File: config.mk
export PLATFORM = asap7
export DESIGN_NAME = csi2tx_multi_sync_filter
export DESIGN_NICKNAME = d
export VERILOG_FILES = /design/src/rtl/csi2tx_multi_sync_filter_pkg.sv /design/src/rtl/csi2tx_sync_chan.sv /design/src/rtl/csi2tx_multi_sync_filter.sv
export SDC_FILE = /design/constraint.sdc
export NUM_CORES = 1
export LEC_CHECK = 0
export BUFFER_PORTS_ARGS = -buffer_cell BUFx2_ASAP7_75t_R
export CORE_MARGIN = 1
export CORE_UTILIZATION = 25
export CORNER = WC
export CTS_CLUSTER_SIZE = 8
export DETAILED_ROUTE_END_ITERATION = 10
export GPL_TIMING_DRIVEN = 1
export PLACE_DENSITY_LB_ADDON = 0.25
export SETUP_SLACK_MARGIN = 30.0
export SLEW_MARGIN = 40
export SYNTH_ARGS = -nofsm -noshare
export SYNTH_HDL_FRONTEND = slang
export SYNTH_HIERARCHICAL = 1
export SYNTH_MINIMUM_KEEP_SIZE = 0
export SYNTH_SLANG_ARGS = --single-unit
File: constraint.sdc
# times in ps, capacitances in fF
create_clock -name clk -period 310 [get_ports clk]
set_input_delay 15.5 -clock clk [delete_from_list [all_inputs] [get_ports clk]]
set_output_delay 15.5 -clock clk [all_outputs]
set_load 10 [all_outputs]
File: src/rtl/csi2tx_multi_sync_filter_pkg.sv
// rtl/csi2tx_multi_sync_filter_pkg.sv - shared limits and helpers for the csi2tx sync filter
package csi2tx_multi_sync_filter_pkg;

  localparam int unsigned CSI2TX_SYNC_MIN_STAGES = 2;
  localparam int unsigned CSI2TX_SYNC_MAX_STAGES = 4;
  localparam int unsigned CSI2TX_SYNC_MAX_FILT   = 255;
  localparam int unsigned CSI2TX_SYNC_MAX_CH     = 32;

  // Bits needed to hold values 0..v-1, never less than 1.
  function automatic int unsigned clog2(input int unsigned v);
    int unsigned r;
    r = 1;
    for (int unsigned i = 1; i < 32; i++) begin
      if ((64'(1) << i) < 64'(v)) r = i + 1;
    end
    return r;
  endfunction

endpackage

File: src/rtl/csi2tx_sync_chan.sv
// rtl/csi2tx_sync_chan.sv - one channel: sync chain, stability filter, edge detect, sticky status
module csi2tx_sync_chan
  import csi2tx_multi_sync_filter_pkg::*;
#(
  parameter int unsigned STAGES     = 2,
  parameter int unsigned FILTER_CNT = 0,
  parameter logic        RST_VAL    = 1'b0,
  parameter logic        RISE       = 1'b0,
  parameter logic        TGL        = 1'b0
) (
  input  logic clk,
  input  logic rst_n,
  input  logic async_i,
  input  logic evt_clr_i,
  output logic sync_lvl_o,
  output logic sync_pulse_o,
  output logic evt_sts_o
);

  logic [STAGES-1:0] chain_q;
  logic              raw;
  logic              filt;
  logic              filt_dly_q;
  logic              evt_sts_q;
  logic              evt_sts_d;

  always_ff @(posedge clk or negedge rst_n) begin
    if (!rst_n) chain_q <= {STAGES{RST_VAL}};
    else        chain_q <= {chain_q[STAGES-2:0], async_i};
  end

  assign raw = chain_q[STAGES-1];

  if (FILTER_CNT == 0) begin : g_nofilt
    assign filt = raw;
  end else begin : g_filt
    localparam int unsigned     CW       = clog2(FILTER_CNT + 1);
    localparam logic [CW-1:0]   CNT_LAST = CW'(FILTER_CNT - 1);

    logic [CW-1:0] cnt_q, cnt_d;
    logic          filt_q, filt_d;

    // Count consecutive cycles raw disagrees with the filtered level; any agreement restarts it.
    always_comb begin
      cnt_d  = cnt_q;
      filt_d = filt_q;
      if (raw == filt_q) begin
        cnt_d = '0;
      end else if (cnt_q == CNT_LAST) begin
        filt_d = raw;
        cnt_d  = '0;
      end else begin
        cnt_d = cnt_q + 1'b1;
      end
    end

    always_ff @(posedge clk or negedge rst_n) begin
      if (!rst_n) begin
        cnt_q  <= '0;
        filt_q <= RST_VAL;
      end else begin
        cnt_q  <= cnt_d;
        filt_q <= filt_d;
      end
    end

    assign filt = filt_q;
  end

  always_ff @(posedge clk or negedge rst_n) begin
    if (!rst_n) filt_dly_q <= RST_VAL;
    else        filt_dly_q <= filt;
  end

  assign sync_lvl_o   = filt;
  assign sync_pulse_o = TGL  ? (filt ^ filt_dly_q) :
                        RISE ? (filt & ~filt_dly_q) : 1'b0;

  // A new event on the same edge as a clear keeps the flag set.
  assign evt_sts_d = sync_pulse_o | (evt_sts_q & ~evt_clr_i);

  always_ff @(posedge clk or negedge rst_n) begin
    if (!rst_n) evt_sts_q <= 1'b0;
    else        evt_sts_q <= evt_sts_d;
  end

  assign evt_sts_o = evt_sts_q;

endmodule

File: src/rtl/csi2tx_multi_sync_filter.sv
// rtl/csi2tx_multi_sync_filter.sv - multi-channel async input synchroniser with filter and event status
module csi2tx_multi_sync_filter
  import csi2tx_multi_sync_filter_pkg::*;
#(
  parameter int unsigned       NUM_CH     = 4,
  parameter int unsigned       STAGES     = 2,
  parameter int unsigned       FILTER_CNT = 0,
  parameter logic [NUM_CH-1:0] RST_VAL    = '0,
  parameter logic [NUM_CH-1:0] RISE_MASK  = '0,
  parameter logic [NUM_CH-1:0] TGL_MASK   = '0
) (
  input  logic              clk,
  input  logic              rst_n,
  input  logic [NUM_CH-1:0] async_in,
  output logic [NUM_CH-1:0] sync_lvl,
  output logic [NUM_CH-1:0] sync_pulse,
  output logic              any_pulse,
  output logic [NUM_CH-1:0] evt_sts,
  input  logic [NUM_CH-1:0] evt_clr
);

  if (STAGES < CSI2TX_SYNC_MIN_STAGES || STAGES > CSI2TX_SYNC_MAX_STAGES) begin : g_bad_stages
    $error("csi2tx_multi_sync_filter: STAGES must be in 2..4");
  end
  if (FILTER_CNT > CSI2TX_SYNC_MAX_FILT) begin : g_bad_filt
    $error("csi2tx_multi_sync_filter: FILTER_CNT must be <= 255");
  end
  if (NUM_CH < 1 || NUM_CH > CSI2TX_SYNC_MAX_CH) begin : g_bad_ch
    $error("csi2tx_multi_sync_filter: NUM_CH must be in 1..32");
  end

  for (genvar i = 0; i < NUM_CH; i++) begin : g_ch
    csi2tx_sync_chan #(
      .STAGES    (STAGES),
      .FILTER_CNT(FILTER_CNT),
      .RST_VAL   (RST_VAL[i]),
      .RISE      (RISE_MASK[i]),
      .TGL       (TGL_MASK[i])
    ) u_chan (
      .clk         (clk),
      .rst_n       (rst_n),
      .async_i     (async_in[i]),
      .evt_clr_i   (evt_clr[i]),
      .sync_lvl_o  (sync_lvl[i]),
      .sync_pulse_o(sync_pulse[i]),
      .evt_sts_o   (evt_sts[i])
    );
  end

  assign any_pulse = |sync_pulse;

endmodule

File: asap7_excerpts/config.mk
# From asap7/config.mk (excerpt)
# The design's config.mk overrides what is set with ?=.
export DONT_USE_CELLS          = *x1p*_ASAP7* *xp*_ASAP7*
export DONT_USE_CELLS          += SDF* ICG*
export IO_PLACER_H             ?= M4
export IO_PLACER_V             ?= M5
export MIN_ROUTING_LAYER       ?= M2
export MIN_CLK_ROUTING_LAYER   ?= M4
export MAX_ROUTING_LAYER       ?= M7
File: asap7_excerpts/tech.lef
# From asap7/lef/asap7_tech_1x_201209.lef (excerpt)
LAYER M1
  TYPE ROUTING ;
  DIRECTION VERTICAL ;
  PITCH 0.036 ;
  WIDTH 0.018 ;
END M1
LAYER M2
  TYPE ROUTING ;
  DIRECTION HORIZONTAL ;
  WIDTH 0.018 ;
  PITCH 0.045 0.036 ;
END M2
LAYER M3
  TYPE ROUTING ;
  DIRECTION VERTICAL ;
  PITCH 0.036 ;
  WIDTH 0.018 ;
END M3
LAYER M4
  TYPE ROUTING ;
  DIRECTION HORIZONTAL ;
  PITCH 0.048 ;
  WIDTH 0.024 ;
END M4
LAYER M5
  TYPE ROUTING ;
  DIRECTION VERTICAL ;
  PITCH 0.048 ;
  WIDTH 0.024 ;
END M5
LAYER M6
  TYPE ROUTING ;
  DIRECTION HORIZONTAL ;
  PITCH 0.064 ;
  WIDTH 0.032 ;
END M6
LAYER M7
  TYPE ROUTING ;
  DIRECTION VERTICAL ;
  PITCH 0.064 ;
  WIDTH 0.032 ;
  TYPE ROUTING ;
  DIRECTION VERTICAL ;
END M7
# From asap7/lef/asap7sc7p5t_28_R_1x_220121a.lef (excerpt)
SITE asap7sc7p5t
  CLASS CORE ;
  SIZE 0.054 BY 0.270 ;
END asap7sc7p5t
File: asap7_excerpts/setRC.tcl
# From asap7/setRC.tcl (excerpt)
# kohm/um and fF/um, for estimates until the routed wires are extracted.
set_layer_rc -layer M2 -resistance 4.62311E-02 -capacitance 1.84542E-01
set_layer_rc -layer M3 -resistance 3.63251E-02 -capacitance 1.53955E-01
set_layer_rc -layer M4 -resistance 2.03083E-02 -capacitance 1.89434E-01
set_layer_rc -layer M5 -resistance 1.93005E-02 -capacitance 1.71593E-01
set_layer_rc -layer M6 -resistance 1.18619E-02 -capacitance 1.76146E-01
set_layer_rc -layer M7 -resistance 1.25311E-02 -capacitance 1.47030E-01
set_wire_rc -signal -resistance 3.23151E-02 -capacitance 1.73323E-01
set_wire_rc -clock -resistance 5.13971E-02 -capacitance 1.44549E-01
File: asap7_excerpts/cells.lib
/* Excerpt of the cell library that the flow read, with its values unchanged. Cells: for some kinds
   of gate, the type with the most instances after synthesis (run 1). Some cells of the worst setup
   path after synthesis (run 1) are included. Some of that path's arcs have their delay table, in
   full. All files have the units and conditions of the first. Everything else is left out. */
/* asap7/lib/NLDM/asap7sc7p5t_INVBUF_RVT_SS_nldm_220122.lib.gz */
library (asap7sc7p5t_INVBUF_RVT_SS_nldm_211120) {
  delay_model : table_lookup;
  capacitive_load_unit (1,ff);
  leakage_power_unit : "1pW";
  time_unit : "1ps";
  voltage_unit : "1V";
  nom_temperature : 100;
  nom_voltage : 0.63;
  operating_conditions (PVT_0P63V_100C) {
    process : 1;
    temperature : 100;
    voltage : 0.63;
  }
  lu_table_template (delay_template_7x7_x1) {
    variable_1 : input_net_transition;
    variable_2 : total_output_net_capacitance;
  }
  cell (INVx1_ASAP7_75t_R) {
    area : 0.04374;
    leakage_power () {
      value : 707.158;
    }
    pin (Y) {
      direction : output;
      function : "!A";
      timing () {
        related_pin : "A";
        timing_sense : negative_unate;
        timing_type : combinational;
        cell_rise (delay_template_7x7_x1) {
          index_1 ("5, 10, 20, 40, 80, 160, 320");
          index_2 ("0.72, 1.44, 2.88, 5.76, 11.52, 23.04, 46.08");
          values ( \
            "9.93603, 14.6233, 23.8787, 42.3144, 79.1168, 152.711, 299.817", \
            "11.7055, 16.4251, 25.6911, 44.1006, 80.8881, 154.471, 301.598", \
            "15.21, 20.0288, 29.3156, 47.7034, 84.4857, 158.116, 305.027", \
            "20.1677, 26.8262, 36.9058, 55.3468, 92.0173, 165.379, 312.396", \
            "26.7299, 36.0015, 49.924, 70.5385, 107.323, 180.453, 327.172", \
            "35.0102, 47.861, 67.3146, 96.2208, 137.845, 211.234, 357.597", \
            "45.5214, 63.2034, 89.6068, 130.32, 188.379, 272.288, 419.513" \
          );
        }
      }
    }
    pin (A) {
      direction : input;
      capacitance : 0.578766;
      rise_capacitance : 0.578766;
      fall_capacitance : 0.578112;
    }
  }
}
/* asap7/lib/NLDM/asap7sc7p5t_SEQ_RVT_SS_nldm_220123.lib */
library (asap7sc7p5t_SEQ_RVT_SS_nldm_220123) {
  lu_table_template (delay_template_7x7) {
    variable_1 : input_net_transition;
    variable_2 : total_output_net_capacitance;
  }
  cell (DFFASRHQNx1_ASAP7_75t_R) {
    area : 0.37908;
    leakage_power () {
      value : 4004.39;
    }
    pin (QN) {
      direction : output;
      function : "IQN";
      timing () {
        related_pin : "CLK";
        timing_sense : non_unate;
        timing_type : rising_edge;
        cell_fall (delay_template_7x7) {
          index_1 ("5, 10, 20, 40, 80, 160, 320");
          index_2 ("0.72, 1.44, 2.88, 5.76, 11.52, 23.04, 46.08");
          values ( \
            "80.3453, 89.6984, 103.894, 124.444, 157.11, 215.258, 327.35", \
            "82.1774, 91.5516, 105.75, 126.286, 158.988, 217.08, 329.112", \
            "85.879, 95.2297, 109.433, 129.978, 162.66, 220.817, 332.963", \
            "92.7843, 102.134, 116.347, 136.878, 169.595, 227.733, 339.94", \
            "103.8, 113.186, 127.4, 147.952, 180.674, 238.76, 350.848", \
            "119.48, 128.851, 143.06, 163.615, 196.357, 254.443, 366.515", \
            "141.763, 151.05, 165.217, 185.76, 218.484, 276.574, 388.898" \
          );
        }
      }
    }
    pin (CLK) {
      direction : input;
      capacitance : 0.433982;
      rise_capacitance : 0.433982;
      fall_capacitance : 0.433396;
    }
    pin (D) {
      direction : input;
      capacitance : 0.527811;
      rise_capacitance : 0.527811;
      fall_capacitance : 0.521693;
    }
    pin (RESETN) {
      direction : input;
      capacitance : 0.704025;
      rise_capacitance : 0.704025;
      fall_capacitance : 0.701066;
    }
    pin (SETN) {
      direction : input;
      capacitance : 1.02641;
      rise_capacitance : 1.02641;
      fall_capacitance : 1.0259;
    }
    ff (IQN,IQNN) {
      clear : "!SETN";
      clocked_on : "CLK";
      next_state : "!D";
      preset : "!RESETN";
    }
  }
}
/* asap7/lib/NLDM/asap7sc7p5t_SIMPLE_RVT_SS_nldm_211120.lib.gz */
library (asap7sc7p5t_SIMPLE_RVT_SS_nldm_211120) {
  cell (NOR2x1_ASAP7_75t_R) {
    area : 0.08748;
    leakage_power () {
      value : 1352.53;
    }
    pin (Y) {
      direction : output;
      function : "(!A * !B)";
    }
    pin (A) {
      direction : input;
      capacitance : 0.940205;
      rise_capacitance : 0.913092;
      fall_capacitance : 0.940205;
    }
    pin (B) {
      direction : input;
      capacitance : 0.955654;
      rise_capacitance : 0.955654;
      fall_capacitance : 0.953931;
    }
  }
}
== Yosys cells after proc, flatten, opt, wreduce, memory -nomap -nowiden ==
Index checks and enable logic that the tools add are counted.
Word-level totals
  register bits: 12
  latch bits: 0
  RAM bits: 0
  bits in read-only memories: 0
  input port bits: 10
  output and inout bits: 13
  logic and storage cells: 16
  memories kept: 0
Operators by class
  $add $sub $neg: 0
  $mul: 0
  div/mod/pow operators: 0
  magnitude comparators: 0
  equal/unequal tests: 0
  shift operators: 0
  multiplexer cells: 0
  bitwise operators: 8
  reductions and logical operators: 0
Operators with widths (count)
  $and A1 B1 Y1: 4
  $not A1 Y1: 4

== Logic depth before layout (Yosys ltp) ==
Gate-level depths: netlist (run 1).
  depth after elaboration: 2
  gate-level depth with buffers: 2
  mapped depth without buffers: 1

== Cells and area by module ==
The synthesis (run 1) kept the hierarchy.
By module, submodules not included
  csi2tx_sync_chan: instances 4, cells an instance 10, area an instance 1.516 um^2, sequential area each 1.137 um^2
  csi2tx_multi_sync_filter: instances 1, cells an instance 1, area an instance 0.102 um^2, sequential area each 0.000 um^2

== Worst setup path before layout (run 1) ==
No wires, ideal clock.
  kind: register -> output
  start point: reg g_ch[0].u_chan.evt_sts_q
  end point: out evt_sts[0]
  arrival: 173.1 ps
  data required time: 294.5 ps
  slack: 121.4 ps
  cell stages (with the launch flop): 2
  buffers on the path: 0
  path through: DFFASRHQNx1 -> INVx1
RTL lines
  from (decl): RTL line csi2tx_sync_chan.sv:24  | logic evt_sts_q;
  from (signal assigned): RTL line csi2tx_sync_chan.sv:84  | else evt_sts_q <= evt_sts_d;
  to (decl): RTL line csi2tx_multi_sync_filter.sv:18  | output logic [NUM_CH-1:0] evt_sts,
No word-level cell between the ends.

== Worst setup path in the final report (run 1) ==
  start point: reg g_ch[3].u_chan.evt_sts_q
  end point: out evt_sts[3]
RTL lines (RTL line)
  from (decl): csi2tx_sync_chan.sv:24
  from (signal assigned): csi2tx_sync_chan.sv:84
No word-level cell between the ends.

== Cells and area after synthesis (run 1), for the excerpt's cell types ==
Cells by type
  DFFASRHQNx1: count 12, total area 4.549 um^2
  INVx1: count 12, total area 0.525 um^2
  NOR2x1: count 4, total area 0.350 um^2
  types not in the excerpt (4): count 13, total area 0.744 um^2
  total: count 41, total area 6.167 um^2

== Worst setup path after synthesis (run 1), arc by arc ==
No wires, ideal clock.
Launch
  kind: register -> output
  launch clock arrival: 0.0 ps
Arcs
  DFFASRHQNx1: timing arc CLK -> QN, edge in and out rise -> fall, slew at the input 0.0 ps, fanout 2, load capacitance 1.52 fF, arc delay 88.6 ps, arrival at the output 88.6 ps
  INVx1: timing arc A -> Y, edge in and out fall -> rise, slew at the input 45.7 ps, fanout 1, load capacitance 10.00 fF, arc delay 84.5 ps, arrival at the output 173.1 ps
At the end point
  arrival: 173.1 ps
  data required time: 294.5 ps
  slack: 121.4 ps

==> results of run 1 <==
## area by class of cell
cell class | count | share of cell area, %
Sequential cell | 12 | 45.3
Tie cell | 16 | 6.97
Multi-Input combinational cell | 5 | 4.50
Clock buffer | 3 | 2.18
Inverter | 12 | 5.22
Tap cell | 36 | 10.4
Timing Repair Buffer | 35 | 25.4
## layer usage
metal / share of wire, % / wire length [um] / vias up / global-route usage [%]
M1: - / - / 169 / -
M2: 30 / 31 / 192 / 3.97
M3: 47 / 48 / 32 / 5.72
M4: 17 / 17 / 10 / 2.98
M5: 5.8 / 6 / 0 / 2.00
M6: 0 / 0 / 0 / 0
M7: 0 / 0 / - / 0
## cell usage after synthesis
| cell | count |
|---|---|
| OR4x1 | 1 |
| TIELOx1 | 4 |
| NOR2x1 | 4 |
| DFFASRHQNx1 | 12 |
| INVx1 | 12 |
| BUFx2 | 4 |
| TIEHIx1 | 4 |
## power breakdown
part / internal [mW] / total, mW / leakage, nW / switching (mW)
Clock: 0.00775 / 0.0179 / 2.83 / 0.0101
Sequential: 0.0265 / 0.0269 / 27.2 / 0.000339
Combinational: 0.00417 / 0.0128 / 52.8 / 0.00858
## through the flow
stage          util, %  std cells  setup WS (ps)
2_1_floorplan        -         49            121
3_3_place_gp      35.7         98            123
3_5_place_dp      35.7         98            121
4_1_cts           42.1        119           50.6
5_1_grt           42.1        119           43.5
6_report          42.1        119           50.2
## worst paths after layout
check	start	to	slack [ps]	cells after the start
min	rst_n	g_ch[2].u_chan/chain_q[1]	2	3
max in group asynchronous	rst_n	g_ch[1].u_chan/evt_sts_o	282	3
max reg2reg	g_ch[3].u_chan/evt_sts_o	g_ch[3].u_chan/evt_sts_o	160	1
min reg2reg	g_ch[1].u_chan/chain_q[0]	g_ch[1].u_chan/chain_q[1]	64	1
min in group clk	evt_clr[0]	g_ch[0].u_chan/evt_sts_o	7	4
max	g_ch[3].u_chan/evt_sts_o	evt_sts[3]	50	2
## timing repair
action | in CTS | in global routing
hold buffers | 18 | 0
gates resized for setup | 0 | 0
setup endpoints to repair | 0 | 0
endpoints found under the hold margin | 20 | 0
## cell families after synthesis
logic type,after synthesis,synth area share (%)
buf+inv,16,13.2
flops,12,73.8
other cells,8,5.67
simple gates,5,7.33
## state kept, by name (all words and copies together), names as in the netlist
register               count
g_ch.u_chan/evt_sts_o      4
g_ch.u_chan/chain_q        8
## worst max-delay path, stage by stage (launching register included)
cell         delay (ps)
DFFASRHQNx1         102
INVx1                22
BUFx2                61
==> results.ini, run 1 <==
[status]
status = finished, final reports clean

[sta]
worst_hold_slack_ps = 1.52
fin_crit_ps = 260
finalHoldViolCount = 0
fin_crit_sh_pct = 83.8
worst_pin_slew_ps = 81.4
rsz0062_at_grt = false
fin_tns_setup_ps = 0
max_freq_ghz = 3.85
fin_worst_skew_ps = 3.58
drv_slew = 0
setup_violations = 0
slew_headroom_pct = 74.6

[global_routing]
grt_pass1_vias = 405
grt_first_pass_wirelength_um = 168
grt_max_degree = 13
grt.total_usage_pct = 2.94
grt_overflow = 0

[hold_path]
hold_path.class = input pin to asynchronous set/reset pin

[place]
dp_hpwl_um = 74.6
detailed_place.area_sq_um = 8.51
place_congestion = 0.486
portBuffers = 17

[final_layout]
nNetsFinal = 95
diodes = 0
final_cell_mix = 38 x BUFx2, 12 x INVx1, 12 x DFFASRHQNx1, 12 x TIEHIx1
area_growth_pct = 62.9
drive_gt1_share_pct = 45.8
final_common_cell = BUFx2
seq_area_sq_um = 4.55
multi_input_area_sq_um = 0.452
fillCellCount = 142
stdcell_area_sq_um = 10.0

[yosys]
ys_ff_latch = 12
yosysSeqAreaShare_pct = 73.8
synth.area.top_cells = DFFASRHQNx1 74%, INVx1 8.5%, NOR2x1 5.7%
synth_warnings = 36
syn-cell-area_sq_um = 6.17
netlist_instances = 41
synth_top_area_share_pct = 73.8
synth_cell_type_count = 7
synth_top_cell_by_area = DFFASRHQNx1
syn_avg_cell_area_sq_um = 0.150

[worst_setup_path]
crit_path_max_fanout = 2
critPathLaunchType = flop
cp.arrival_ps = 244
crit_type = flop to primary output
worst_ep_required_time_ps = 295
cp-end-kind = primary output

[cts]
clock_path_buffers = 2
cts_setup_buffers = 0
worst_skew_pair.late_latency_ps = 58
cts_tree = built
htreeDepth = 1
numCtsBuffers = 3
cts.clk_slew.worst_paths_ps = 30
cts_num_sinks = 12
cts-root-buf = BUFx2

[routing]
remaining_drc_errors = 0
antenna_left = 0
dr.pass1.iters = 2
drt_iter0_drc = 1
wirelength_um = 103
dr_total_vias = 403
wire_per_inst_um = 0.866
via_per_inst = 3.39

[floorplan]
die_h_um = 6.97
pin_count = 23
core_sq_um = 23.9
start_util_pct = 25.8
die_area_sq_um = 48.5
rows = 18
die_width_um = 6.97

[power_and_ir_drop]
p_total_mw = 0.0575
p_leak_nw = 82.8
p_per_area_nw_per_um2 = 5730
ir_worst_vdd_mv = 1.86

[flow_run]
cap_viol_max_count = 0

No activity file was read; power rests on OpenSTA's default activity.
==> inputs of run 2 (changes only) <==
ABC_AREA = 1   (was default)
clock period = 240 ps   (was 310 ps; I/O delays follow)
==> results.ini, run 2 <==
[worst_setup_path]
reg2reg_depth = 3  ; +2
crit_type = flop to primary output
critPathSlowestCell = DFFASRHQNx1
cp.arrival_ps = 223  ; -21 ps
cp-end-kind = primary output
crit_family = flip-flops
crit_path_max_fanout = 2  ; unchanged
critPathLaunchType = flop
path_cells = INVx1 > BUFx6f
crit_buf_inv = 2  ; unchanged
cp.depth = 2  ; unchanged
max_stage_delay_ps = 98  ; -4 ps
worst_ep_required_time_ps = 228  ; -66 ps

[final_layout]
nNetsFinal = 104  ; +9.5%
top_register = g_ch.u_chan/chain_q
largest_reg_flops = 8  ; unchanged
diodes = 0  ; unchanged
drive_gt1_share_pct = 52.2  ; +6.4 points
final_cell_mix = 37 x BUFx2, 12 x INVx1, 12 x DFFASRHQNx1, 12 x TIEHIx1, 8 x BUFx6f
final_common_cell = BUFx2
area_growth_pct = 76.4

[cts]
numCtsBuffers = 3  ; unchanged
cts_tree = built
cts-root-buf = BUFx2
clock_path_buffers = 2  ; unchanged
htreeDepth = 1  ; unchanged
cts_num_sinks = 12  ; unchanged
cts.clk_slew.worst_paths_ps = 31  ; about the same
worst_skew_pair.late_latency_ps = 57  ; about the same

[yosys]
ys_ff_latch = 12  ; unchanged
synthAdderAreaFrac_pct = 0  ; unchanged
netlist_instances = 43  ; +4.9%
synthSimpleGateAreaFrac_pct = 12.1  ; +4.8 points
synth_commonest_cells = 12 x DFFASRHQNx1, 12 x INVx1
synth_comb_area_leader = buffers and inverters
syn_avg_cell_area_sq_um = 0.151  ; +0.54%
synth_compound_area_share_pct = 0  ; unchanged
synth.area.top_cells = DFFASRHQNx1 70%, INVx1 8.1%, NOR2x1 5.4%
synth_top_area_share_pct = 70.0  ; -3.8 points
synth_ff_type = DFFASRHQNx1
synth_xor_area_share_pct = 0  ; unchanged
synthArstFlopShare_pct = 100  ; unchanged
synth_cell_type_count = 8  ; +1
yosysSeqAreaShare_pct = 70.0  ; -3.8 points
synth_top_cell_by_area = DFFASRHQNx1
synth_warnings = 36  ; unchanged
syn-cell-area_sq_um = 6.50  ; +5.4%

[hold_path]
hold_path.class = input pin to flop
whs_path_depth = 4

[sta]
max_freq_ghz = 4.25
fin_worst_skew_ps = 2.53  ; -1.06 ps
fin_crit_ps = 235
setup_violations = 0  ; unchanged
worst_pin_slew_ps = 77.2  ; -4.26 ps
worst_hold_slack_ps = 4.72  ; +3.20 ps
slew_headroom_pct = 75.9  ; +1.3 points
finalHoldViolCount = 0  ; unchanged
drv_slew = 0  ; unchanged
fin_tns_setup_ps = 0  ; unchanged
fin_crit_sh_pct = 98.1
rsz0062_at_grt = true

[routing]
wirelength_um = 108  ; +4.9%
via_per_inst = 3.48  ; +2.7%
dr.pass1.iters = 2  ; unchanged
antenna_left = 0  ; unchanged
drt_iter0_drc = 7  ; +6
wire_per_inst_um = 0.844  ; -2.5%
dr_total_vias = 445  ; +10%
remaining_drc_errors = 0  ; unchanged

[floorplan]
pin_count = 23  ; unchanged
die_area_sq_um = 50.4  ; +3.9%
die_h_um = 7.10  ; +1.9%
rows = 18  ; unchanged
die_width_um = 7.10  ; +1.9%
core_sq_um = 24.4  ; +2.2%
start_util_pct = 26.6  ; +0.82 points

[place]
portBuffers = 17  ; unchanged
place_congestion = 0.457  ; -5.9%
dp_hpwl_um = 72.9  ; -2.3%

[power_and_ir_drop]
power_frac_seq_pct = 45.2  ; -1.5 points
p_comb_share_pct = 24.9  ; +2.6 points
p_leak_nw = 123  ; +49%
p_sw_mw = 0.0254  ; +33%
swShare_pct = 33.1  ; about the same
ir_worst_vdd_mv = 2.67  ; +44%
p_int_mw = 0.0512  ; +33%
clkPwrFrac_pct = 29.9  ; -1.2 points
p_total_mw = 0.0767  ; +33%
p_per_area_nw_per_um2 = 6690  ; +17%

[global_routing]
grt.total_usage_pct = 3.09  ; +0.16 points
grt_first_pass_wirelength_um = 190  ; +13%
grt_overflow = 0  ; unchanged
grt_max_degree = 13  ; unchanged
grt_pass1_vias = 454  ; +12%

[status]
status = finished, final reports clean

[flow_run]
cap_viol_max_count = 0  ; unchanged

## run 2: through the flow
stage / std cells / cell area, sq um / setup WS [ps] / util [%]
after CTS: 126 / 11.3 / 10.0 / 46.4
after global placement: 100 / 8.85 / 57.2 / 36.3
after floorplan: 51 / 6.85 / 54.9 / -
final: 128 / 11.5 / 4.53 / 47.0
after detailed placement: 100 / 8.85 / 54.9 / 36.3
after global routing: 128 / 11.5 / -5.68 / 47.0
## run 2: kinds of logic after synthesis
family	Yosys count
simple gates	7
flops	12
other cells	8
buf+inv	16
## run 2: layout make-up
class | instances | area (sq um)
fillers | 115 | 12.9
flip-flops and latches | 12 | 4.55
repair buffers | 42 | 3.65
well taps | 36 | 1.05
multi-input cells | 7 | 0.787
tie cells | 16 | 0.700
inverters | 12 | 0.525
clock buffers | 3 | 0.219
## run 2: power by group through the flow
stage,Sequential (mW),Combinational [mW],Clock (mW)
6_report,0.0347,0.0191,0.0230
5_1_grt,0.0347,0.0198,0.0249
4_1_cts,0.0347,0.0190,0.0231
3_5_place_dp,0.0355,0.0137,0
3_3_place_gp,0.0355,0.0137,0
2_1_floorplan,0.0354,0.0107,0
## run 2: routing by layer
| metal | up-vias | track usage [%] | wire (um) |
|---|---|---|---|
| M3 | 25 | 6.59 | 57 |
| M5 | 0 | 2.65 | 11 |
| M6 | 0 | 0 | 0 |
| M1 | 187 | - | - |
| M4 | 15 | 1.34 | 7 |
| M2 | 218 | 4.66 | 33 |
| M7 | - | 0 | 0 |
## run 2: worst paths after layout
path	slack, ps	end	from
min reg2reg	62	g_ch[0].u_chan/chain_q[1]	g_ch[0].u_chan/chain_q[0]
max in group asynchronous	191	g_ch[3].u_chan/chain_q[0]	rst_n
min in group asynchronous	20	g_ch[1].u_chan/evt_sts_o	rst_n
max	5	evt_sts[0]	g_ch[0].u_chan/evt_sts_o
min	5	g_ch[2].u_chan/evt_sts_o	evt_clr[2]
max reg2reg	35	g_ch[3].u_chan/evt_sts_o	g_ch[3].u_chan/evt_sts_o
## run 2: what timing repair did
| action | 4_1_cts | 5_1_grt |
|---|---|---|
| gates resized for setup | 24 | 0 |
| endpoints found under the setup margin | 8 | 8 |
| endpoints found under the hold margin | 20 | 0 |
| setup buffers | 4 | 2 |
| hold buffers | 19 | 0 |
## run 2: tightest hold or removal path, cell delays in order
cell and delay, ps:
BUFx2 19, BUFx2 23, BUFx2 23, NOR2x1 11
